The PDK used here is IHP SG13G2 with a modified .lib file: the timing, capacitance and power values were changed, while the .lef, .gds and wire RC files are unchanged. All results below are for the modified .lib, and differ from what the original PDK gives.

## src/rtl/controle_es_pkg.sv

```systemverilog
// Shared constants for the CPU I/O controller: FSM state encoding,
// 7-segment patterns (active-low gfedcba) and the display range limit.
package controle_es_pkg;

    localparam logic [2:0] ST_EXEC         = 3'd0;
    localparam logic [2:0] ST_ESPERA_PRESS = 3'd1;
    localparam logic [2:0] ST_ESPERA_SOLTA = 3'd2;
    localparam logic [2:0] ST_LIBERA       = 3'd3;
    localparam logic [2:0] ST_HALT         = 3'd4;

    localparam logic [6:0] SEG_TABLE [10] = '{
        7'b1000000, 7'b1111001, 7'b0100100, 7'b0110000, 7'b0011001,
        7'b0010010, 7'b0000010, 7'b1111000, 7'b0000000, 7'b0010000
    };
    localparam logic [6:0] SEG_DASH  = 7'b0111111;
    localparam logic [6:0] SEG_BLANK = 7'b1111111;

    localparam logic [31:0] VALOR_MAX = 32'd9999;

    // 14 bits cover every value up to 9999
    localparam int BCD_BITS = 14;

    // Non-decimal nibbles never reach the display in practice; blank them.
    function automatic logic [6:0] seg7(input logic [3:0] digit);
        if (digit > 4'd9) begin
            return SEG_BLANK;
        end
        return SEG_TABLE[digit];
    endfunction

endpackage

```

## src/rtl/controle_es_if.sv

```systemverilog
// CPU/user-side signal bundle of the I/O controller.
// slave = controller side, master = CPU/board side.
interface controle_es_if;
    logic        OpIn;
    logic        OpOut;
    logic        OpHalt;
    logic [31:0] dado_saida;
    logic [17:0] switches;
    logic        botao;
    logic [31:0] entrada_valor;
    logic        habilita_cpu;
    logic [27:0] display;
    logic        led_espera;
    logic        led_halt;

    modport slave (
        input  OpIn, OpOut, OpHalt, dado_saida, switches, botao,
        output entrada_valor, habilita_cpu, display, led_espera, led_halt
    );

    modport master (
        output OpIn, OpOut, OpHalt, dado_saida, switches, botao,
        input  entrada_valor, habilita_cpu, display, led_espera, led_halt
    );
endinterface

```

## src/rtl/controle_es_bin_bcd.sv

```systemverilog
// Sequential double-dabble: 14 shifts after start, then one cycle to
// present the result with a single-cycle done pulse. A start while busy
// reloads and restarts from scratch.
module bin_bcd
    import controle_es_pkg::*;
(
    input  logic                clock,
    input  logic                reset_n,
    input  logic                start,
    input  logic [BCD_BITS-1:0] bin,
    output logic                done,
    output logic [15:0]         bcd
);

    genvar gi;

    logic [BCD_BITS-1:0] shift_reg;
    logic [15:0]         acc_reg;
    logic [3:0]          cnt_reg;
    logic                busy_reg;
    logic                fin_reg;
    logic [15:0]         adj;
    logic                unused_carry;

    // add-3 correction on every BCD digit before each shift
    generate
        for (gi = 0; gi < 4; gi++) begin : g_adj
            assign adj[gi*4 +: 4] = (acc_reg[gi*4 +: 4] >= 4'd5) ?
                                    (acc_reg[gi*4 +: 4] + 4'd3) :
                                    acc_reg[gi*4 +: 4];
        end
    endgenerate

    // the top digit overflows only for values the caller shows as dashes
    assign unused_carry = adj[15];

    // load / shift / present sequencing
    always_ff @(posedge clock) begin
        done <= 1'b0;
        if (!reset_n) begin
            shift_reg <= '0;
            acc_reg   <= '0;
            cnt_reg   <= '0;
            busy_reg  <= 1'b0;
            fin_reg   <= 1'b0;
            bcd       <= '0;
        end else if (start) begin
            shift_reg <= bin;
            acc_reg   <= '0;
            cnt_reg   <= '0;
            busy_reg  <= 1'b1;
            fin_reg   <= 1'b0;
        end else if (busy_reg) begin
            acc_reg   <= {adj[14:0], shift_reg[BCD_BITS-1]};
            shift_reg <= {shift_reg[BCD_BITS-2:0], 1'b0};
            cnt_reg   <= cnt_reg + 4'd1;
            if (cnt_reg == 4'(BCD_BITS - 1)) begin
                busy_reg <= 1'b0;
                fin_reg  <= 1'b1;
            end
        end else if (fin_reg) begin
            bcd     <= acc_reg;
            done    <= 1'b1;
            fin_reg <= 1'b0;
        end
    end

endmodule

```

## src/rtl/controle_es.sv

```systemverilog
// CPU I/O controller: stalls the CPU on IN until the user confirms with the
// pushbutton, shows OUT values on four 7-segment digits, latches HALT.
// Optional macro CONTROLE_ES_DEBOUNCE_EN compiles in the pushbutton
// debouncer; without it the synchronized button level is used directly.
module controle_es
    import controle_es_pkg::*;
#(
    parameter int DEB_CYCLES = 50000
) (
    input  logic          clock,
    input  logic          reset_n,
    controle_es_if.slave  cpu
);

    genvar gi;

    logic [2:0]  state_reg;
    logic [31:0] entrada_reg;
    logic        sync1_reg;
    logic        sync2_reg;
    logic        deb_reg;
    logic        deb_prev_reg;
    logic        press_evt;
    logic        release_evt;
    logic        habilita;
    logic        out_start;
    logic        over_reg;
    logic        bcd_done;
    logic [15:0] bcd_value;
    logic [27:0] digits_seg;
    logic [27:0] display_reg;

    // two-flop synchronizer; idle level is released (high)
    always_ff @(posedge clock) begin
        if (!reset_n) begin
            sync1_reg <= 1'b1;
            sync2_reg <= 1'b1;
        end else begin
            sync1_reg <= cpu.botao;
            sync2_reg <= sync1_reg;
        end
    end

`ifdef CONTROLE_ES_DEBOUNCE_EN
    localparam int CNT_W = (DEB_CYCLES > 1) ? $clog2(DEB_CYCLES) : 1;
    logic [CNT_W-1:0] deb_cnt_reg;

    // accept a level change only after it has been stable long enough
    always_ff @(posedge clock) begin
        if (!reset_n) begin
            deb_reg     <= 1'b1;
            deb_cnt_reg <= '0;
        end else if (sync2_reg == deb_reg) begin
            deb_cnt_reg <= '0;
        end else if (deb_cnt_reg == CNT_W'(DEB_CYCLES - 1)) begin
            deb_reg     <= sync2_reg;
            deb_cnt_reg <= '0;
        end else begin
            deb_cnt_reg <= deb_cnt_reg + CNT_W'(1);
        end
    end
`else
    logic unused_cfg;
    assign unused_cfg = (DEB_CYCLES != 0);

    // no filtering: debounced level follows the synchronizer
    always_ff @(posedge clock) begin
        if (!reset_n) begin
            deb_reg <= 1'b1;
        end else begin
            deb_reg <= sync2_reg;
        end
    end
`endif

    // previous debounced level for edge detection
    always_ff @(posedge clock) begin
        if (!reset_n) begin
            deb_prev_reg <= 1'b1;
        end else begin
            deb_prev_reg <= deb_reg;
        end
    end

    // button is active-low: press = 1->0, release = 0->1
    assign press_evt   = deb_prev_reg & ~deb_reg;
    assign release_evt = ~deb_prev_reg & deb_reg;

    // IN/HALT sequencing; only edges seen inside a wait state count
    always_ff @(posedge clock) begin
        if (!reset_n) begin
            state_reg   <= ST_EXEC;
            entrada_reg <= '0;
        end else begin
            case (state_reg)
                ST_EXEC: begin
                    if (cpu.OpHalt) begin
                        state_reg <= ST_HALT;
                    end else if (cpu.OpIn) begin
                        state_reg <= ST_ESPERA_PRESS;
                    end
                end
                ST_ESPERA_PRESS: begin
                    if (press_evt) begin
                        entrada_reg <= {14'b0, cpu.switches};
                        state_reg   <= ST_ESPERA_SOLTA;
                    end
                end
                ST_ESPERA_SOLTA: begin
                    if (release_evt) begin
                        state_reg <= ST_LIBERA;
                    end
                end
                ST_LIBERA: state_reg <= ST_EXEC;
                ST_HALT:   state_reg <= ST_HALT;
                default:   state_reg <= ST_EXEC;
            endcase
        end
    end

    // CPU clock enable: stall on IN/HALT, one release cycle after confirm
    always_comb begin
        habilita = 1'b0;
        case (state_reg)
            ST_LIBERA: habilita = 1'b1;
            ST_EXEC:   habilita = ~(cpu.OpIn | cpu.OpHalt);
            default:   habilita = 1'b0;
        endcase
    end

    assign out_start = (state_reg == ST_EXEC) & habilita & cpu.OpOut;

    bin_bcd u_bin_bcd (
        .clock   (clock),
        .reset_n (reset_n),
        .start   (out_start),
        .bin     (cpu.dado_saida[BCD_BITS-1:0]),
        .done    (bcd_done),
        .bcd     (bcd_value)
    );

    // digit encoding, units in the low bits
    generate
        for (gi = 0; gi < 4; gi++) begin : g_seg
            assign digits_seg[gi*7 +: 7] = seg7(bcd_value[gi*4 +: 4]);
        end
    endgenerate

    // remember over-range at sampling; update the display when BCD is ready
    always_ff @(posedge clock) begin
        if (!reset_n) begin
            over_reg    <= 1'b0;
            display_reg <= {4{SEG_TABLE[0]}};
        end else begin
            if (out_start) begin
                over_reg <= (cpu.dado_saida > VALOR_MAX);
            end
            if (bcd_done) begin
                display_reg <= over_reg ? {4{SEG_DASH}} : digits_seg;
            end
        end
    end

    assign cpu.entrada_valor = entrada_reg;
    assign cpu.habilita_cpu  = habilita;
    assign cpu.display       = display_reg;
    assign cpu.led_espera    = (state_reg == ST_ESPERA_PRESS) |
                               (state_reg == ST_ESPERA_SOLTA);
    assign cpu.led_halt      = (state_reg == ST_HALT);

endmodule

```

## src/flat_wrapper.sv

```systemverilog
// flat-port wrapper written by rule: the top's interface ports become plain ports
module controle_es_flat import controle_es_pkg::*;
#(
    parameter int DEB_CYCLES = 50000
)
  (clock, reset_n, cpu_OpIn, cpu_OpOut, cpu_OpHalt, cpu_dado_saida, cpu_switches, cpu_botao, cpu_entrada_valor, cpu_habilita_cpu, cpu_display, cpu_led_espera, cpu_led_halt);
  controle_es_if cpu_i ();
  input  logic clock;
  input  logic reset_n;
  input wire logic [$bits(cpu_i.OpIn)-1:0] cpu_OpIn;
  input wire logic [$bits(cpu_i.OpOut)-1:0] cpu_OpOut;
  input wire logic [$bits(cpu_i.OpHalt)-1:0] cpu_OpHalt;
  input wire logic [$bits(cpu_i.dado_saida)-1:0] cpu_dado_saida;
  input wire logic [$bits(cpu_i.switches)-1:0] cpu_switches;
  input wire logic [$bits(cpu_i.botao)-1:0] cpu_botao;
  output wire logic [$bits(cpu_i.entrada_valor)-1:0] cpu_entrada_valor;
  output wire logic [$bits(cpu_i.habilita_cpu)-1:0] cpu_habilita_cpu;
  output wire logic [$bits(cpu_i.display)-1:0] cpu_display;
  output wire logic [$bits(cpu_i.led_espera)-1:0] cpu_led_espera;
  output wire logic [$bits(cpu_i.led_halt)-1:0] cpu_led_halt;
  assign cpu_i.OpIn = cpu_OpIn;
  assign cpu_i.OpOut = cpu_OpOut;
  assign cpu_i.OpHalt = cpu_OpHalt;
  assign cpu_i.dado_saida = cpu_dado_saida;
  assign cpu_i.switches = cpu_switches;
  assign cpu_i.botao = cpu_botao;
  assign cpu_entrada_valor = cpu_i.entrada_valor;
  assign cpu_habilita_cpu = cpu_i.habilita_cpu;
  assign cpu_display = cpu_i.display;
  assign cpu_led_espera = cpu_i.led_espera;
  assign cpu_led_halt = cpu_i.led_halt;
  controle_es #(.DEB_CYCLES(DEB_CYCLES)) u_core (.clock(clock), .reset_n(reset_n), .cpu(cpu_i));
endmodule
```

## config.mk

```make
export PLATFORM = ihp-sg13g2
export DESIGN_NAME = controle_es_flat
export DESIGN_NICKNAME = d
export VERILOG_FILES = /design/src/rtl/controle_es_pkg.sv /design/src/rtl/controle_es_if.sv /design/src/rtl/controle_es_bin_bcd.sv /design/src/rtl/controle_es.sv /design/src/flat_wrapper.sv
export SDC_FILE = /design/constraint.sdc
export NUM_CORES = 1
export LEC_CHECK = 0
export BUFFER_PORTS_ARGS = -buffer_cell sg13g2_buf_4
export CAP_MARGIN = 20
export CELL_PAD_IN_SITES_DETAIL_PLACEMENT = 1
export CELL_PAD_IN_SITES_GLOBAL_PLACEMENT = 2
export CORE_MARGIN = 20
export CORE_UTILIZATION = 39
export DETAILED_ROUTE_END_ITERATION = 8
export GPL_ROUTABILITY_DRIVEN = 0
export LIB_FILES = /design/modified/sg13g2_stdcell_typ_1p20V_25C.lib
export PLACE_DENSITY_LB_ADDON = 0.1
export REMOVE_ABC_BUFFERS = 1
export SETUP_SLACK_MARGIN = 0.1
export SLEW_MARGIN = 40
export SYNTH_ARGS = -nofsm -noshare
export SYNTH_HDL_FRONTEND = slang
export SYNTH_SLANG_ARGS = --single-unit
```

## constraint.sdc

```tcl
create_clock -name clock -period 2.75 [get_ports clock]
set_input_delay 0.1375 -clock clock [delete_from_list [all_inputs] [get_ports clock]]
set_output_delay 0.1375 -clock clock [all_outputs]
set_load 0.05 [all_outputs]
```

## ihp-sg13g2_excerpts/config.mk

```make
# Excerpt of ihp-sg13g2/config.mk
# A value set with ?= is a default, which the design's own settings replace.
export DONT_USE_CELLS += \
sg13g2_lgcp_1 \
sg13g2_sighold \
sg13g2_slgcp_1 \
sg13g2_dfrbp_2
export IO_PLACER_V ?= Metal2
export IO_PLACER_H ?= Metal3
export MIN_ROUTING_LAYER    ?= Metal2
export MAX_ROUTING_LAYER    ?= Metal5
```

## ihp-sg13g2_excerpts/tech.lef

```lef
# Excerpt of ihp-sg13g2/lef/sg13g2_tech.lef
LAYER Metal2
  TYPE ROUTING ;
  DIRECTION VERTICAL ;
  PITCH 0.48 ;
  WIDTH 0.20 ;
END Metal2
LAYER Metal3
  TYPE ROUTING ;
  DIRECTION HORIZONTAL ;
  PITCH 0.42 ;
  WIDTH 0.20 ;
END Metal3
LAYER Metal4
  TYPE ROUTING ;
  DIRECTION VERTICAL ;
  PITCH 0.48 ;
  WIDTH 0.20 ;
END Metal4
LAYER Metal5
  TYPE ROUTING ;
  DIRECTION HORIZONTAL ;
  PITCH 0.42 ;
  WIDTH 0.20 ;
END Metal5
# Excerpt of ihp-sg13g2/lef/sg13g2_stdcell.lef
SITE CoreSite
  CLASS CORE ;
  SIZE 0.48 BY 3.78 ;
END CoreSite
```

## ihp-sg13g2_excerpts/setRC.tcl

```tcl
# Excerpt of ihp-sg13g2/setRC.tcl
# Resistance in kohm and capacitance in pF, per um of wire. Final timing uses extracted values instead.
set_layer_rc -layer Metal2 -resistance 2.53519E-03 -capacitance 1.69121E-04
set_layer_rc -layer Metal3 -resistance 1.54329E-03 -capacitance 1.82832E-04
set_layer_rc -layer Metal4 -resistance 6.31424E-04 -capacitance 1.66454E-04
set_layer_rc -layer Metal5 -resistance 6.84051E-04 -capacitance 8.57431E-05
set_wire_rc -signal -resistance 2.07259E-03 -capacitance 1.73072E-04
set_wire_rc -clock -resistance 2.48603E-03 -capacitance 1.44812E-04
```

## ihp-sg13g2_excerpts/modified/cells.lib

```liberty
/* modified .lib (not the original values) */
/* Excerpt of the modified library that the flow read. It holds, for a selection of cell families,
   the type with the most total area after synthesis of run 1. It also covers part of the worst
   setup path after layout of run 1. Delay tables are given for some arcs of that path, cut to the
   rows and columns near its slews and loads. The other tables are samples, cut to their first index
   points. Other cells, attributes and tables are omitted. */
/* /design/modified/sg13g2_stdcell_typ_1p20V_25C.lib (modified) */
library (sg13g2_stdcell_typ_1p20V_25C) {
  delay_model : table_lookup;
  capacitive_load_unit (1,pf);
  leakage_power_unit : "1pW";
  time_unit : "1ns";
  voltage_unit : "1V";
  input_threshold_pct_fall : 50;
  input_threshold_pct_rise : 50;
  nom_voltage : 1.2;
  output_threshold_pct_fall : 50;
  output_threshold_pct_rise : 50;
  slew_lower_threshold_pct_fall : 20;
  slew_lower_threshold_pct_rise : 20;
  slew_upper_threshold_pct_fall : 80;
  slew_upper_threshold_pct_rise : 80;
  power_lut_template (POWER_7x7ds1) {
    variable_1 : input_transition_time;
    variable_2 : total_output_net_capacitance;
  }
  lu_table_template (TIMING_DELAY_7x7ds1) {
    variable_1 : input_net_transition;
    variable_2 : total_output_net_capacitance;
  }
  power_lut_template (passive_POWER_7x1ds1) {
    variable_1 : input_transition_time;
  }
  cell (sg13g2_a21oi_1) {
    area : 9.072;
    cell_leakage_power : 129.359;
    pin (Y) {
      direction : "output";
      function : "!((A1*A2)+B1)";
      timing () {
        related_pin : "A1";
        timing_sense : negative_unate;
        timing_type : combinational;
        cell_rise (TIMING_DELAY_7x7ds1) {
          index_1 ("0.0186, 0.0966");
          index_2 ("0.001, 0.0234, 0.039");
          values ( \
            "0.0394046, 0.150111, 0.225738", \
            "0.0610242, 0.177376, 0.25336" \
          );
        }
      }
      internal_power () {
        related_pin : "B1";
        rise_power (POWER_7x7ds1) {
          index_1 ("0.0186, 0.0966, 0.174");
          index_2 ("0.001, 0.0234");
          values ( \
            "0.00246935, 0.00296204", \
            "0.0024039, 0.00268801", \
            "0.00257347, 0.00260372" \
          );
        }
      }
    }
    pin (A1) {
      direction : "input";
      capacitance : 0.00310434;
    }
    pin (A2) {
      direction : "input";
      capacitance : 0.00314097;
    }
    pin (B1) {
      direction : "input";
      capacitance : 0.00296464;
    }
  }
  cell (sg13g2_and2_1) {
    area : 9.072;
    cell_leakage_power : 224.304;
    pin (X) {
      direction : "output";
      function : "(A*B)";
      timing () {
        related_pin : "A";
        timing_sense : positive_unate;
        timing_type : combinational;
        cell_rise (TIMING_DELAY_7x7ds1) {
          index_1 ("0.0186, 0.0966, 0.174");
          index_2 ("0.001, 0.0234");
          values ( \
            "0.0550269, 0.112118", \
            "0.0817444, 0.139643", \
            "0.0992771, 0.157862" \
          );
        }
      }
    }
    pin (A) {
      direction : "input";
      capacitance : 0.00233916;
    }
    pin (B) {
      direction : "input";
      capacitance : 0.00233323;
    }
  }
  cell (sg13g2_buf_1) {
    area : 7.2576;
    cell_leakage_power : 107.007;
    pin (X) {
      direction : "output";
      function : "A";
      timing () {
        related_pin : "A";
        timing_sense : positive_unate;
        timing_type : combinational;
        cell_rise (TIMING_DELAY_7x7ds1) {
          index_1 ("0.174, 0.3294");
          index_2 ("0.001, 0.0234, 0.039");
          values ( \
            "0.0799168, 0.1315, 0.165044", \
            "0.102339, 0.156082, 0.189563" \
          );
        }
        cell_fall (TIMING_DELAY_7x7ds1) {
          index_1 ("0.0186, 0.0966, 0.174");
          index_2 ("0.001, 0.0234, 0.039");
          values ( \
            "0.0405777, 0.0830761, 0.109936", \
            "0.0658206, 0.109445, 0.136355", \
            "0.0811742, 0.125867, 0.152862" \
          );
        }
      }
    }
    pin (A) {
      direction : "input";
      capacitance : 0.00174281;
    }
  }
  cell (sg13g2_dfrbpq_1) {
    area : 48.9888;
    cell_leakage_power : 469.675;
    pin (Q) {
      direction : "output";
      function : "IQ";
      timing () {
        related_pin : "CLK";
        timing_sense : non_unate;
        timing_type : rising_edge;
        cell_fall (TIMING_DELAY_7x7ds1) {
          index_1 ("0.0186, 0.0966, 0.174");
          index_2 ("0.0234, 0.039");
          values ( \
            "0.215392, 0.251043", \
            "0.254259, 0.290051", \
            "0.28027, 0.316024" \
          );
        }
      }
    }
    pin (CLK) {
      direction : "input";
      capacitance : 0.00276968;
      internal_power () {
        rise_power (passive_POWER_7x1ds1) {
          index_1 ("0.0186, 0.0966");
          values ( \
            "0.0153551, 0.0148181" \
          );
        }
      }
    }
    pin (D) {
      direction : "input";
      capacitance : 0.00141962;
    }
    pin (RESET_B) {
      direction : "input";
      capacitance : 0.00508666;
    }
    ff (IQ,IQN) {
      clear : "RESET_B'";
      clocked_on : "CLK";
      next_state : "D";
    }
  }
  cell (sg13g2_inv_1) {
    area : 5.4432;
    cell_leakage_power : 91.9847;
    pin (Y) {
      direction : "output";
      function : "!(A)";
      timing () {
        related_pin : "A";
        timing_sense : negative_unate;
        timing_type : combinational;
        cell_rise (TIMING_DELAY_7x7ds1) {
          index_1 ("0.0186, 0.0966");
          index_2 ("0.001, 0.0234");
          values ( \
            "0.0158348, 0.0653706", \
            "0.0306717, 0.0980818" \
          );
        }
      }
    }
    pin (A) {
      direction : "input";
      capacitance : 0.00217926;
    }
  }
  cell (sg13g2_mux2_1) {
    area : 18.144;
    cell_leakage_power : 248.802;
    pin (X) {
      direction : "output";
      function : "(!S*A0)+(S*A1)";
      timing () {
        related_pin : "A0";
        timing_sense : positive_unate;
        timing_type : combinational;
        cell_rise (TIMING_DELAY_7x7ds1) {
          index_1 ("0.0186, 0.0966");
          index_2 ("0.001, 0.0234");
          values ( \
            "0.0606548, 0.114873", \
            "0.08792, 0.142394" \
          );
        }
      }
    }
    pin (A0) {
      direction : "input";
      capacitance : 0.00233566;
    }
    pin (A1) {
      direction : "input";
      capacitance : 0.00242307;
    }
    pin (S) {
      direction : "input";
      capacitance : 0.00424226;
    }
  }
  cell (sg13g2_nand2_1) {
    area : 7.2576;
    pin (Y) {
      direction : "output";
      function : "!(A*B)";
      timing () {
        related_pin : "A";
        timing_sense : negative_unate;
        timing_type : combinational;
        cell_fall (TIMING_DELAY_7x7ds1) {
          index_1 ("0.0966, 0.174");
          index_2 ("0.001, 0.0234, 0.039");
          values ( \
            "0.032288, 0.101015, 0.140408", \
            "0.0401213, 0.122731, 0.164816" \
          );
        }
      }
    }
    pin (A) {
      direction : "input";
      capacitance : 0.0023376;
    }
    pin (B) {
      direction : "input";
      capacitance : 0.00241228;
    }
  }
  cell (sg13g2_nand2b_1) {
    area : 9.072;
    cell_leakage_power : 187.782;
    pin (Y) {
      direction : "output";
      function : "!(!A_N*B)";
    }
    pin (A_N) {
      direction : "input";
      capacitance : 0.00181617;
    }
    pin (B) {
      direction : "input";
      capacitance : 0.00245055;
    }
  }
  cell (sg13g2_nor2_1) {
    area : 7.2576;
    cell_leakage_power : 71.3142;
    pin (Y) {
      direction : "output";
      function : "!(A+B)";
      timing () {
        related_pin : "B";
        timing_sense : negative_unate;
        timing_type : combinational;
        cell_rise (TIMING_DELAY_7x7ds1) {
          index_1 ("0.0186, 0.0966");
          index_2 ("0.001, 0.0234, 0.039");
          values ( \
            "0.0354437, 0.167884, 0.257977", \
            "0.0583183, 0.203188, 0.293381" \
          );
        }
      }
    }
    pin (A) {
      direction : "input";
      capacitance : 0.0031319;
    }
    pin (B) {
      direction : "input";
      capacitance : 0.00300663;
    }
  }
  cell (sg13g2_nor3_1) {
    area : 9.072;
    pin (Y) {
      direction : "output";
      function : "!(A+B+C)";
      timing () {
        related_pin : "B";
        timing_sense : negative_unate;
        timing_type : combinational;
        cell_fall (TIMING_DELAY_7x7ds1) {
          index_1 ("0.0186, 0.0966");
          index_2 ("0.001, 0.0234, 0.039");
          values ( \
            "0.0273602, 0.0768107, 0.110157", \
            "0.0555303, 0.123415, 0.159222" \
          );
        }
      }
    }
    pin (A) {
      direction : "input";
      capacitance : 0.00310131;
    }
    pin (B) {
      direction : "input";
      capacitance : 0.00311293;
    }
    pin (C) {
      direction : "input";
      capacitance : 0.00298572;
    }
  }
  cell (sg13g2_nor4_2) {
    area : 21.7728;
    pin (Y) {
      direction : "output";
      function : "!(A+B+C+D)";
      timing () {
        related_pin : "B";
        timing_sense : negative_unate;
        timing_type : combinational;
        cell_rise (TIMING_DELAY_7x7ds1) {
          index_1 ("0.0186, 0.0966");
          index_2 ("0.001, 0.0468");
          values ( \
            "0.106402, 0.381209", \
            "0.131772, 0.407908" \
          );
        }
      }
    }
    pin (A) {
      direction : "input";
      capacitance : 0.00593165;
    }
    pin (B) {
      direction : "input";
      capacitance : 0.00588867;
    }
    pin (C) {
      direction : "input";
      capacitance : 0.00584222;
    }
    pin (D) {
      direction : "input";
      capacitance : 0.00569999;
    }
  }
  cell (sg13g2_o21ai_1) {
    area : 9.072;
    cell_leakage_power : 116.509;
    pin (Y) {
      direction : "output";
      function : "!((A1+A2)*B1)";
      timing () {
        related_pin : "A1";
        timing_sense : negative_unate;
        timing_type : combinational;
        cell_rise (TIMING_DELAY_7x7ds1) {
          index_1 ("0.0186, 0.0966");
          index_2 ("0.001, 0.0234, 0.039");
          values ( \
            "0.0614942, 0.205737, 0.304505", \
            "0.0877204, 0.235549, 0.334578" \
          );
        }
      }
      internal_power () {
        related_pin : "B1";
        rise_power (POWER_7x7ds1) {
          index_1 ("0.0186, 0.0966, 0.174");
          index_2 ("0.001, 0.0234");
          values ( \
            "0.00231303, 0.00301445", \
            "0.00210356, 0.00269209", \
            "0.00230607, 0.00249452" \
          );
        }
      }
    }
    pin (A1) {
      direction : "input";
      capacitance : 0.00350641;
    }
    pin (A2) {
      direction : "input";
      capacitance : 0.00347422;
    }
    pin (B1) {
      direction : "input";
      capacitance : 0.00333802;
    }
  }
  cell (sg13g2_or2_1) {
    area : 9.072;
    cell_leakage_power : 98.8097;
    pin (X) {
      direction : "output";
      function : "(A+B)";
      timing () {
        related_pin : "A";
        timing_sense : positive_unate;
        timing_type : combinational;
        cell_rise (TIMING_DELAY_7x7ds1) {
          index_1 ("0.0186, 0.0966");
          index_2 ("0.001, 0.0234, 0.039");
          values ( \
            "0.0529847, 0.115001, 0.155828", \
            "0.0879186, 0.150426, 0.191303" \
          );
        }
      }
    }
    pin (A) {
      direction : "input";
      capacitance : 0.00254281;
    }
    pin (B) {
      direction : "input";
      capacitance : 0.00236603;
    }
  }
  cell (sg13g2_tiehi) {
    area : 7.2576;
    cell_leakage_power : 67.9373;
    pin (L_HI) {
      direction : "output";
      function : "1";
    }
  }
  cell (sg13g2_xnor2_1) {
    area : 14.5152;
    cell_leakage_power : 157.761;
    pin (Y) {
      direction : "output";
      function : "!(A^B)";
      timing () {
        related_pin : "A";
        timing_sense : non_unate;
        timing_type : combinational;
        cell_rise (TIMING_DELAY_7x7ds1) {
          index_1 ("0.0186, 0.0966");
          index_2 ("0.001, 0.0234");
          values ( \
            "0.0402531, 0.137947", \
            "0.060634, 0.161751" \
          );
        }
      }
    }
    pin (A) {
      direction : "input";
      capacitance : 0.00444121;
    }
    pin (B) {
      direction : "input";
      capacitance : 0.00401976;
    }
  }
}
```

Results with the modified .lib:
After elaboration in Yosys (flattened, before gate mapping) --
Memory sizes are Yosys's and may differ from the RTL's. Cells that the tools add are included.
Word-level totals: memories 4, memory bits (read-only) 448, register bits 107, word-level logic and storage cells 106, input bits 56
Memory list:
- (name not given) | words 16, bits a word 7, read ports 1, clocked after memory_dff 0, write ports 0, RTL line controle_es_pkg.sv:28 | return SEG_TABLE[digit];
- (name not given) | words 16, bits a word 7, read ports 1, clocked after memory_dff 0, write ports 0, RTL line controle_es_pkg.sv:28
- (name not given) | words 16, bits a word 7, read ports 1, clocked after memory_dff 0, write ports 0, RTL line controle_es_pkg.sv:28
- (name not given) | words 16, bits a word 7, read ports 1, clocked after memory_dff 0, write ports 0, RTL line controle_es_pkg.sv:28
Operators by class: reduce and logical (&&, ||, !) cells 8, add/sub/neg operators 5, $lt $le $gt $ge 13, equal/unequal tests 8, multiplexer cells 37, bitwise operators 16
Operators with widths (number):
- 7-bit 2-to-1 mux | 16
- 32-bit by 14-bit greater-than comparator with 1-bit output (second input constant) | 1
- 14-bit 2-to-1 mux | 2
- 28-bit 2-to-1 mux | 1
- 5-bit greater-or-equal comparator (second input constant) | 4
- 4-bit inverter with 5-bit output | 4
- 4-bit by 3-bit greater-or-equal comparator with 1-bit output (second input constant) | 4
- 4-bit greater-than comparator (second input constant) | 4
- 3-bit 2-to-1 mux | 5
- 4-bit by 2-bit adder with 4-bit output (second input constant) | 3
- 4-bit 2-to-1 mux | 3
- 3-bit one-hot mux with 4 select lines | 1
- 1-bit 2-to-1 mux | 8
- 3-bit by 2-bit equality test with 1-bit output (second input constant) | 2
- 1-bit inverter | 6
- 3-bit AND reduction | 2
- 3-bit OR reduction | 2
- 4-bit by 1-bit adder with 4-bit output (second input constant) | 1
- 1-bit AND | 4
- 4-bit equality test (second input constant) | 1
- 2-bit by 1-bit != test with 1-bit output (second input constant) | 2
- 3-bit by 2-bit adder with 3-bit output (second input constant) | 1
- 3-bit by 1-bit equality test with 1-bit output (second input constant) | 1
- 3-bit equality test (second input constant) | 1
- other kinds (7) | 8

Logic depth before layout (Yosys ltp) --
Gate-level depths: netlist of run 1.
depth after elaboration 7, gate-level depth with buffers 7

Hierarchy --
Synthesis of run 1 repeated with hierarchy kept, for this count alone.
Second synthesis, totals: cell total of the unflattened synthesis 626, area, all modules 10265.5 µm²
By module, submodules not included:
- controle_es | times used 1, area an instance 5299.8 µm², seq. area each 2645.4 µm², cells an instance 333
- bin_bcd | times used 1, area an instance 4965.7 µm², seq. area each 2596.4 µm², cells an instance 293

Worst setup path before layout of run 1 --
OpenSTA, ideal clock, no wires.
path type register to output, start point register u_core.state_reg[0], end point output port cpu_habilita_cpu, buffers on the path 2, cell stages (with the launch flop) 6, arrival 0.954 ns, setup slack 1.659 ns, cells stage by stage dfrbpq_1 buf_4 nor4_2 buf_2 a21oi_1 nor2_1
Between the ends: longest elaborated chain between the ends 2
Ends and longest elaborated chain:
- from (decl) | RTL line controle_es.sv:17 | logic [2:0] state_reg;
- from (signal assigned) | RTL line controle_es.sv:92 | state_reg <= ST_EXEC;
- from (signal assigned) | RTL line controle_es.sv:98 | state_reg <= ST_HALT;
- from (signal assigned) | RTL line controle_es.sv:100 | state_reg <= ST_ESPERA_PRESS;
- 3-bit by 2-bit equality test with 1-bit output / 3-bit zero test (equally long branches) | RTL line controle_es.sv:124 | case (state_reg)
- 1-bit one-hot mux with 2 select lines * | RTL line controle_es.sv:124
- to (decl) | RTL line flat_wrapper.sv:17 | output wire logic [$bits(cpu_i.habilita_cpu)-1:0] cpu_habilita_cpu;
Mark *: on every way between the ends. The rest lies on a longest branch, timed or not.

Final worst setup path of run 1 --
start point register u_core.state_reg[1], end point register u_core.u_bin_bcd.shift_reg[5]
Between the ends: longest elaborated chain between the ends 5
Ends and longest elaborated chain:
- 3-bit by 2-bit equality test with 1-bit output / 3-bit zero test (equally long branches) | RTL line controle_es.sv:124, controle_es.sv:131
- 1-bit one-hot mux with 2 select lines | RTL line controle_es.sv:124
- 1-bit AND * (2 in a row) | RTL line controle_es.sv:131 | assign out_start = (state_reg == ST_EXEC) & habilita & cpu.OpOut;
- 14-bit 2-to-1 mux / 2-bit nonzero test (equally long branches)
- to (signal assigned) | RTL line controle_es_bin_bcd.sv:48 | shift_reg <= bin;
- to (signal assigned) | RTL line controle_es_bin_bcd.sv:55 | shift_reg <= {shift_reg[BCD_BITS-2:0], 1'b0};
- to (decl) | RTL line controle_es_bin_bcd.sv:17 | logic [BCD_BITS-1:0] shift_reg;
Marked as above. A chain may end at the register's enable or synchronous reset.

The excerpt's cells in the synthesized netlist of run 1 --
Cells by type:
- dfrbpq_1 | number 107, area of all instances 5241.8 µm²
- a21oi_1 | number 79, area of all instances 716.7 µm²
- o21ai_1 | number 78, area of all instances 707.6 µm²
- buf_1 | number 78, area of all instances 566.1 µm²
- nand2b_1 | number 51, area of all instances 462.7 µm²
- nor2_1 | number 56, area of all instances 406.4 µm²
- nand2_1 | number 51, area of all instances 370.1 µm²
- nor3_1 | number 21, area of all instances 190.5 µm²
- inv_1 | number 21, area of all instances 114.3 µm²
- mux2_1 | number 5, area of all instances 90.7 µm²
- xnor2_1 | number 5, area of all instances 72.6 µm²
- and2_1 | number 7, area of all instances 63.5 µm²
- nor4_2 | number 1, area of all instances 21.8 µm²
- or2_1 | number 2, area of all instances 18.1 µm²
- tiehi | number 1, area of all instances 7.3 µm²
- types not in the excerpt (14) | number 94, area of all instances 1088.3 µm²
- all cells | number 657, area of all instances 10138.5 µm²

Cell delays on the worst setup path of the routed design of run 1 --
Loads are pin plus wire capacitance. Wire resistance can move a delay away from a plain table lookup.
Launch: path type register to register, launch clock arrival 0.1965 ns
Arcs:
- dfrbpq_1 | arc CLK -> Q, edge in and out rise -> fall, input wire delay 0.0000 ns, input transition 0.0200 ns, fanout 7, load capacitance 0.0270 pF, arc delay 0.2241 ns, arrival at the output 0.4206 ns
- nor4_2 | arc B -> Y, edge in and out fall -> rise, input wire delay 0.0002 ns, input transition 0.0910 ns, fanout 4, load capacitance 0.0222 pF, arc delay 0.2576 ns, arrival at the output 0.6784 ns
- buf_1 | arc A -> X, edge in and out rise -> rise, input wire delay 0.0002 ns, input transition 0.2371 ns, fanout 7, load capacitance 0.0291 pF, arc delay 0.1534 ns, arrival at the output 0.8320 ns
- nand2_1 | arc A -> Y, edge in and out rise -> fall, input wire delay 0.0005 ns, input transition 0.0966 ns, fanout 6, load capacitance 0.0291 pF, arc delay 0.1153 ns, arrival at the output 0.9478 ns
- buf_1 | arc A -> X, edge in and out fall -> fall, input wire delay 0.0001 ns, input transition 0.1067 ns, fanout 6, load capacitance 0.0273 pF, arc delay 0.1180 ns, arrival at the output 1.0660 ns
- buf_1 | arc A -> X, edge in and out fall -> fall, input wire delay 0.0005 ns, input transition 0.0700 ns, fanout 8, load capacitance 0.0309 pF, arc delay 0.1132 ns, arrival at the output 1.1797 ns
- nor2_1 | arc B -> Y, edge in and out fall -> rise, input wire delay 0.0005 ns, input transition 0.0783 ns, fanout 1, load capacitance 0.0075 pF, arc delay 0.0939 ns, arrival at the output 1.2740 ns
- nor3_1 | arc B -> Y, edge in and out rise -> fall, input wire delay 0.0001 ns, input transition 0.0858 ns, fanout 1, load capacitance 0.0025 pF, arc delay 0.0561 ns, arrival at the output 1.3302 ns
End of the path: arrival 1.3302 ns, data required time 2.8231 ns, setup slack 1.4929 ns

Results with the modified .lib:
==> run_results.csv, run 1 <==
group,metric,value,unit
die,tapCellCount,0,
route,ant_nets,0,
route,drc,0,
die,ioPinCount,119,
setup_path,r2r_setup_slack,1.49,ns
logic_synthesis,synth.yosys.warnings,1,
clocking,postCtsHoldBufs,0,
finish,finalNetCount,933,
clocking,postCtsSetupRepairBufs,0,
sta,setup_viol,0,
setup_path,start_kind,"flop",
status,failed_checks,"max-fanout violations",
sta,final.setup.tns,0,ns
die,die_w,201,µm
die,die_area,0.0405,mm²
place,place_hpwl,17.0,mm
sta,final-hold-violation-count,0,
route,dr.pass1.iters,4,
finish,final_cell_mix,"buf_4, dfrbpq_1, tiehi",
clocking,cts_tree,"done",
clocking,clkLatencyLatePin,0.20,ns
sta,drv_fanout,1,
power_and_ir_drop,vdd_drop_max,6.41,mV
place,dp_slack,1.50,ns
min_path,hold_start,"cpu_botao",
global_routing,grt_pass1_wl,33.2,mm
global_routing,grt_max_degree,17,
logic_synthesis,synth_area,0.0101,mm²
clocking,htree_levels,4,
logic_synthesis,synth.avg_cell_area,15.4,µm²
global_routing,grt_pass1_vias,5207,
min_path,hold_depth,2,
route,wire_per_inst,24.1,µm
power_and_ir_drop,p_leak,821,nW
sta,fmaxAchievable,0.796,GHz
setup_path,arrival,1.33,ns
min_path,min-delay-path-class,"in2reg",
status,outcome,"finished, violations left",
sta,final-max-slew-violation-count,0,
finish,layout_commonest_cell,"buf_4",
finish,drive_above_1_share,0.147,
die,fp.coreArea,0.0249,mm²
finish,syn2layout_area_growth,29.6,%
global_routing,globalRoute.totalOverflow,0,
min_path,holdPathEnd,"u_core.sync1_reg$_SDFF_PN1_",
clocking,root_buffer,"buf_8",
global_routing,grt_usage,0.0711,
die,die_h,201,µm
clocking,clkTransAtPathRegs,0.02,ns
die,rows,41,
flow_run,max_cap_violations,0,
clocking,cts_resized,0,
global_routing,antenna_found_initial,0,
sta,slew-limit-headroom,0.905,
setup_path,ff2ff_path_depth,7,
sta,whs,0.0579,ns
setup_path,worstSetupEndpointType,"flop",
sta,period_needed,1.26,ns
logic_synthesis,ys_seq_area_frac,0.517,
route,vias_per_cell,5.53,
logic_synthesis,yosysUniqueCellTypes,29,
finish,largest_register_ffs,28,
setup_path,timing.critical_path.fanout_max,8,
clocking,cts.sinks,107,
route,dr_total_vias,4870,
logic_synthesis,synth_top_area_share,0.517,
setup_path,crit-reg2reg-launch,"u_core.state_reg[1]$_SDFFE_PN0P_",
sta,rsz0062_at_grt,"no",
sta,fin_crit_sh,0.457,
place,port_buffers,104,
route,routed_wl,21.2,mm
finish,diodes,0,
clocking,max-clock-path-buffers,2,
sta,max_slew.worst_pin.slew,0.237,ns
logic_synthesis,syn_inst,657,
logic_synthesis,synthTopCellsByArea,"dfrbpq_1, a21oi_1, o21ai_1",
route,drt_iter0_drc,250,
die,start_util,0.407,
setup_path,crit_required,2.82,ns
sta,final.setup.worst_slack,1.49,ns
setup_path,crit_type,"reg2reg",
logic_synthesis,yosys.area.top_type,"dfrbpq_1",
setup_path,r2r-end,"u_core.u_bin_bcd.shift_reg[5]$_SDFFE_PN0P_",
clocking,cts_buffers,17,
sta,skew,0.00337,ns
logic_synthesis,yosys_register_bits,107,
power_and_ir_drop,cellPowerDensity,331,mW/mm²
## where the power goes
part | total, W | switching, W | internal [W]
registers | 0.00297 | 0.0000141 | 0.00296
logic | 0.000175 | 0.000107 | 0.0000676
clock network | 0.00120 | 0.000415 | 0.000789
total | 0.00435 | 0.000536 | 0.00381
## metrics by stage
stage / instance area (µm²) / util / total power (W) / cells
floorplan: 10300 / - / 0.00308 / 689
global placement: 12300 / 0.494 / 0.00316 / 858
detailed placement: 12300 / 0.494 / 0.00316 / 858
CTS: 13100 / 0.527 / 0.00438 / 880
global route: 13100 / 0.527 / 0.00446 / 880
finish: 13100 / 0.527 / 0.00435 / 880
## cells by family after synthesis
| logic type | after synthesis | synth area share |
|---|---|---|
| mux | 5 | 0.00895 |
| flops | 107 | 0.517 |
| simple gates | 231 | 0.192 |
| buf+inv | 108 | 0.0773 |
| other cells | 2 | 0.00143 |
| compound gates | 197 | 0.193 |
| xor+xnor | 7 | 0.0100 |
## layout make-up
type,instances,area [µm²]
Tie cell,121,878
Clock buffer,22,822
Sequential cell,107,5240
Inverter,21,114
Fill cell,1713,11800
Timing Repair Buffer,169,1980
Multi-Input combinational cell,440,4100
## critical path, cell delays in order, from the launching register on
cell	delay, ns
dfrbpq_1	0.22
nor4_2	0.26
buf_1	0.15
nand2_1	0.12
buf_1	0.12
buf_1	0.11
nor2_1	0.09
nor3_1	0.06
## Yosys cell counts (all sizes together)
cell type / number
dfrbpq: 107
buf: 87
a21oi: 80
o21ai: 78
nor2: 56
nand2: 51
nand2b: 51
a221oi: 24
nor3: 22
inv: 21
nor2b: 21
a22oi: 9
nand3: 9
and2: 7
nor4: 7
a21o: 6
mux2: 5
xnor2: 5
nand4: 4
or2: 2
xor2: 2
or4: 1
tiehi: 1
tielo: 1
## how the worst max path moves through the flow
stage | startpoint | to | slack, ns | depth (start not counted)
finish | u_core.state_reg[1]$_SDFFE_PN0P_ | u_core.u_bin_bcd.shift_reg[5]$_SDFFE_PN0P_ | 1.49 | 7
global route | u_core.state_reg[0]$_SDFFE_PN0P_ | u_core.u_bin_bcd.acc_reg[12]$_SDFFE_PP0P_ | 1.37 | 7
CTS | u_core.state_reg[0]$_SDFFE_PN0P_ | u_core.u_bin_bcd.acc_reg[8]$_SDFFE_PP0P_ | 1.49 | 7
detailed placement | u_core.state_reg[1]$_SDFFE_PN0P_ | u_core.u_bin_bcd.acc_reg[12]$_SDFFE_PP0P_ | 1.50 | 7
global placement | u_core.state_reg[0]$_SDFFE_PN0P_ | u_core.u_bin_bcd.acc_reg[12]$_SDFFE_PP0P_ | 1.57 | 7
floorplan | u_core.u_bin_bcd.done$_SDFF_PP0_ | u_core.cpu.display[12]$_SDFFE_PN0P_ | 1.41 | 4
## routing by layer
metal	routed length [µm]	part of all wire	vias up	global-route usage
Metal2	11100	0.52	2208	0.173
Metal1	-	-	2629	-
Metal3	9940	0.47	33	0.117
Metal5	0	0	-	0
Metal4	181	0.0085	0	0.000331
(Power assumes the default switching activity.)
==> run 2, diff against run 1 <==
Settings changed: CORE_UTILIZATION 39 to 36.
Clock period 2.75 ns to 1.2 ns, I/O delays scaled along.
Results with the modified .lib:
==> run 2 against run 1 <==
The flow still finishes with violations (max-fanout violations). Routed wire length rose by 2.2%. Non-clock buffer count up 26. Utilization decreased by 3.1 points. Clock skew decreased by 0.0011 ns. Hold slack worse by 0.032 ns. Critical path depth shrank 2. Critical path type is now reg2out. Sequential share of layout area fell by 1.1 points. Combinational power increased to 2.5 times the previous value. Flip-flop and latch count is the same. First-iteration DRC count down 28%.
==> run_results.csv, run 2 (same netlist as run 1, synthesis figures left out) <==
group,metric,value,unit
status,outcome,"finished, violations left",
status,failed_checks,"max-fanout violations",
setup_path,arrival,0.94,ns
sta,final-hold-violation-count,0,
clocking,clkLatencyLatePin,0.20,ns
die,die_h,208,µm
power_and_ir_drop,power.switching,0.00124,W
power_and_ir_drop,clkPwrFrac,0.276,
setup_path,timing.critical_path.fanout_max,8,
clocking,clkTransAtPathRegs,0.02,ns
global_routing,grt_pass1_vias,5478,
power_and_ir_drop,netSwitchingFraction,0.123,
finish,final_cell_mix,"buf_4, dfrbpq_1, tiehi",
finish,finalNetCount,959,
sta,skew,0.00222,ns
sta,fin_crit_sh,0.831,
die,ioPinCount,119,
power_and_ir_drop,seq_power_share,0.680,
global_routing,grt_usage,0.0700,
route,wl_metal4,223,µm
setup_path,crit-reg2reg-launch,"u_core.state_reg[0]$_SDFFE_PN0P_",
clocking,root_buffer,"buf_8",
sta,slew-limit-headroom,0.911,
sta,period_needed,0.998,ns
sta,final-max-slew-violation-count,0,
finish,diodes,0,
setup_path,crit_type,"reg2out",
power_and_ir_drop,p_leak,968,nW
die,tapCellCount,0,
min_path,min-delay-path-class,"in2reg",
die,rows,43,
die,die_w,208,µm
global_routing,grt_pass1_wl,34.9,mm
route,top_layer,"Metal4",
sta,setup_viol,0,
global_routing,grt_max_degree,17,
die,fp.coreArea,0.0272,mm²
clocking,cts.sinks,107,
finish,fin_util,0.496,
power_and_ir_drop,vdd_drop_max,14.2,mV
power_and_ir_drop,power.internal,0.00877,W
sta,rsz0062_at_grt,"no",
place,post_dp_cell_area,0.0124,mm²
clocking,cts_buffers,17,
sta,fmaxAchievable,1.00,GHz
route,dr.pass1.iters,4,
route,routed_wl,21.7,mm
place,place_hpwl,17.3,mm
route,ant_nets,0,
power_and_ir_drop,cellPowerDensity,741,mW/mm²
clocking,cts_tree,"done",
min_path,hold_start,"cpu_OpIn",
finish,stdcell_area,0.0135,mm²
power_and_ir_drop,total_power,0.0100,W
finish,layout_commonest_cell,"buf_4",
sta,whs,0.0263,ns
route,wl_metal2,11.4,mm
finish,largest_register_ffs,28,
route,drt_iter0_drc,181,
route,dr_total_vias,4880,
route,wire_per_inst,23.9,µm
setup_path,crit_required,1.14,ns
setup_path,r2r_setup_slack,0.21,ns
finish,syn2layout_area_growth,33.3,%
finish,drive_above_1_share,0.151,
route,drc,0,
global_routing,antenna_found_initial,0,
route,vias_per_cell,5.39,
die,die_area,0.0432,mm²
clocking,max-clock-path-buffers,2,
setup_path,crit_path_start,"u_core.state_reg[0]$_SDFFE_PN0P_",
die,start_util,0.372,
setup_path,worstSetupEndpointType,"output pin",
sta,max_slew.worst_pin.slew,0.223,ns
clocking,htree_levels,4,
sta,drv_fanout,1,
route,wl_metal3,10.0,mm
place,port_buffers,104,
global_routing,globalRoute.totalOverflow,0,
setup_path,start_kind,"flop",
flow_run,max_cap_violations,0,
power_and_ir_drop,power_frac_comb,0.044,
## run 2: changes by cell type in the layout (fill, tap and decap cells not counted), sizes merged
| cell | before | now |
|---|---|---|
| dlygate4sd3 | 0 | 19 |
| buf | 191 | 198 |
## run 2: worst max-delay path, stage by stage (launching register included)
cell and delay [ns]:
dfrbpq_1 0.22, nor4_2 0.18, buf_2 0.12, a21oi_1 0.04, nor2_1 0.07, buf_4 0.11
## run 2: worst paths after layout
path                                                 endpoint  cells after the start
setup reg to reg  u_core.u_bin_bcd.shift_reg[11]$_SDFFE_PN0P_                      6
hold reg to reg                   u_core.sync2_reg$_SDFF_PN1_                      1
setup / recovery                             cpu_habilita_cpu                      5
hold / removal               u_core.state_reg[0]$_SDFFE_PN0P_                      3
## run 2: power by group through the flow
stage | clock network (W) | logic (W) | registers (W)
after floorplan | 0 | 0.000207 | 0.00685
after global placement | 0 | 0.000388 | 0.00685
after detailed placement | 0 | 0.000397 | 0.00685
after CTS | 0.00283 | 0.000432 | 0.00681
after global routing | 0.00295 | 0.000487 | 0.00681
final | 0.00276 | 0.000439 | 0.00681
## run 2: cell type report
cell class / count / area [µm²]
tie cells: 121 / 878
clock buffers: 22 / 822
fillers: 1877 / 13700
flip-flops and latches: 107 / 5240
multi-input cells: 440 / 4100
repair buffers: 195 / 2360
inverters: 21 / 114
## run 2: metal layers
layer   track usage  vias up
Metal5            0        -
Metal4      0.00125        0
Metal2        0.169     2157
Metal3        0.115       40
Metal1            -     2683
## run 2: repair_timing
item                                    CTS  global route
resized for setup                         1             0
setup buffers                             0             1
endpoints found under the setup margin    1             5
hold buffers                             19             0
endpoints found under the hold margin    19             0
cloned                                    0             0
pin swaps                                 0             1
## run 2: per-stage QoR
| stage | std cells | setup TNS (ns) | setup slack (ns) |
|---|---|---|---|
| 5_1_grt | 906 | 0 | 0.108 |
| 3_3_place_gp | 864 | 0 | 0.204 |
| 4_1_cts | 905 | 0 | 0.124 |
| 2_1_floorplan | 689 | -3.29 | -0.136 |
| 6_report | 906 | 0 | 0.202 |
| 3_5_place_dp | 864 | 0 | 0.156 |
==> run 3, diff against run 2 <==
Settings changed: ABC_AREA set to 1, CORE_UTILIZATION 36 to 35.
Clock period 1.2 ns to 1.04 ns, I/O delays scaled along.
Results with the modified .lib:
==> run 3 against run 2 <==
The run still ends with max-fanout violations unresolved. Critical path type is now reg2reg. Hold slack got worse by 0.014 ns. Largest cell class unchanged. Non-clock buffer count fell by 18. Sequential share of layout area fell by 2.4 points. Clock power rose by 17%.
==> run_results.csv, run 3 <==
group,metric,value,unit
route,ant_nets,0,
logic_synthesis,synth.yosys.warnings,1,
finish,diodes,0,
die,start_util,0.359,
setup_path,crit_required,1.12,ns
logic_synthesis,synth_top_area_share,0.473,
global_routing,grt_max_degree,17,
setup_path,arrival,0.92,ns
sta,final.setup.worst_slack,0.201,ns
finish,largest_register_ffs,28,
route,vias_per_cell,4.87,
sta,final-hold-violation-count,0,
sta,fin_crit_sh,0.806,
sta,fmaxAchievable,1.19,GHz
min_path,min-delay-path-class,"in2reg",
route,routed_wl,22.6,mm
die,fp.coreArea,0.0309,mm²
die,rows,46,
logic_synthesis,synthTopCellsByArea,"dfrbpq_1, nand2_1, nand3_1",
status,failed_checks,"max-fanout violations",
sta,final-max-slew-violation-count,0,
die,die_area,0.0475,mm²
sta,rsz0062_at_grt,"no",
clocking,root_buffer,"buf_8",
power_and_ir_drop,p_leak,1170,nW
clocking,htree_levels,4,
die,die_h,218,µm
setup_path,timing.critical_path.fanout_max,8,
power_and_ir_drop,vdd_drop_max,15.5,mV
finish,finalNetCount,1151,
die,ioPinCount,119,
clocking,cts_tree,"done",
clocking,clkTransAtPathRegs,0.02,ns
route,wire_per_inst,20.6,µm
sta,final.setup.tns,0,ns
setup_path,start_kind,"flop",
sta,setup_viol,0,
setup_path,worstSetupEndpointType,"flop",
logic_synthesis,synth.avg_cell_area,13.4,µm²
global_routing,grt_pass1_vias,5779,
flow_run,max_cap_violations,0,
power_and_ir_drop,cellPowerDensity,875,mW/mm²
die,tapCellCount,0,
place,place_hpwl,18.1,mm
finish,drive_above_1_share,0.159,
global_routing,grt_pass1_wl,36.3,mm
global_routing,globalRoute.totalOverflow,0,
sta,skew,0.00965,ns
logic_synthesis,yosys.area.top_type,"dfrbpq_1",
logic_synthesis,ys_seq_area_frac,0.473,
global_routing,grt_usage,0.0654,
logic_synthesis,synth_flop_cell,"dfrbpq_1",
finish,ff_latch_area,0.00524,mm²
finish,final_cell_mix,"inv_1, nand2_1, nand3_1",
logic_synthesis,yosys_register_bits,107,
sta,slew-limit-headroom,0.944,
place,dp_slack,0.143,ns
sta,whs,0.0128,ns
setup_path,crit_type,"reg2reg",
clocking,clkLatencyLatePin,0.20,ns
logic_synthesis,syn_inst,830,
sta,period_needed,0.839,ns
logic_synthesis,synth_commonest_cells,"inv_1, nand2_1, nand3_1",
min_path,hold_start,"cpu_switches[10]",
clocking,cts_buffers,17,
sta,max_slew.worst_pin.slew,0.141,ns
route,drt_iter0_drc,201,
finish,layout_commonest_cell,"inv_1",
power_and_ir_drop,total_power,0.0126,W
status,outcome,"finished, violations left",
setup_path,crit_path_start,"u_core.state_reg[2]$_SDFFE_PN0P_",
route,dr.pass1.iters,4,
clocking,cts.sinks,107,
finish,syn2layout_area_growth,29.8,%
finish,fillers,2262,
setup_path,r2r_setup_slack,0.20,ns
logic_synthesis,yosysUniqueCellTypes,23,
route,dr_total_vias,5346,
sta,drv_fanout,1,
clocking,max-clock-path-buffers,2,
die,die_w,218,µm
global_routing,antenna_found_initial,0,
logic_synthesis,synth.most_common_cell,"inv_1",
finish,multi_input_area,0.00413,mm²
setup_path,crit-reg2reg-launch,"u_core.state_reg[2]$_SDFFE_PN0P_",
place,port_buffers,104,
logic_synthesis,synth_area,0.0111,mm²
route,drc,0,
[run 3: logic make-up after synthesis]
group / synth area share
other: 0.00131
AND/OR/NAND/NOR: 0.332
flip-flops: 0.473
XOR/XNOR: 0.00131
AO/OA/AOI/OAI: 0.0389
buffers and inverters: 0.154
[run 3: critical path, cell delays in order (launching register included)]
cell      delay [ns]
dfrbpq_2        0.20
inv_8           0.02
nand3_1         0.09
nor2_2          0.10
buf_1           0.09
inv_8           0.03
buf_1           0.09
nand2b_1        0.03
nand3_1         0.04
inv_1           0.03
[run 3: cell type report]
type                    count  share of cell area
flip-flops and latches    107               0.364
repair buffers            177               0.153
multi-input cells         477               0.287
clock buffers              22              0.0571
inverters                 194              0.0784
tie cells                 121              0.0610
[run 3: where the power goes]
part / total, W / switching [W] / internal [W]
logic: 0.00123 / 0.000684 / 0.000543
registers: 0.00815 / 0.0000706 / 0.00808
clock network: 0.00322 / 0.00114 / 0.00209
[run 3: stage by stage]
stage	instance area, µm²	utilization	instances
after CTS	14300	0.464	1092
after floorplan	11400	-	899
after global placement	13300	0.430	1057
final	14400	0.466	1098
after detailed placement	13300	0.430	1057
after global routing	14400	0.466	1098
[run 3: timing repair]
| action | CTS | global route |
|---|---|---|
| endpoints found under the setup margin | 0 | 33 |
| endpoints found under the hold margin | 13 | 2 |
| resized for setup | 0 | 5 |
| setup buffers | 0 | 4 |
| hold buffers | 13 | 2 |
[run 3: routing by layer]
layer | part of all wire | track usage | wire [µm]
Metal5 | 0 | 0 | 0
Metal4 | 0.0054 | 0.000278 | 122
Metal3 | 0.41 | 0.100 | 9350
Metal2 | 0.58 | 0.169 | 13100
[run 3: path summary, 6_finish.rpt]
kind                                                     to  depth (start not counted)
setup / recovery   u_core.cpu.entrada_valor[4]$_SDFFE_PN0P_                          9
hold / removal    u_core.cpu.entrada_valor[10]$_SDFFE_PN0P_                          4
setup reg to reg   u_core.cpu.entrada_valor[4]$_SDFFE_PN0P_                          9
hold reg to reg                 u_core.sync2_reg$_SDFF_PN1_                          1
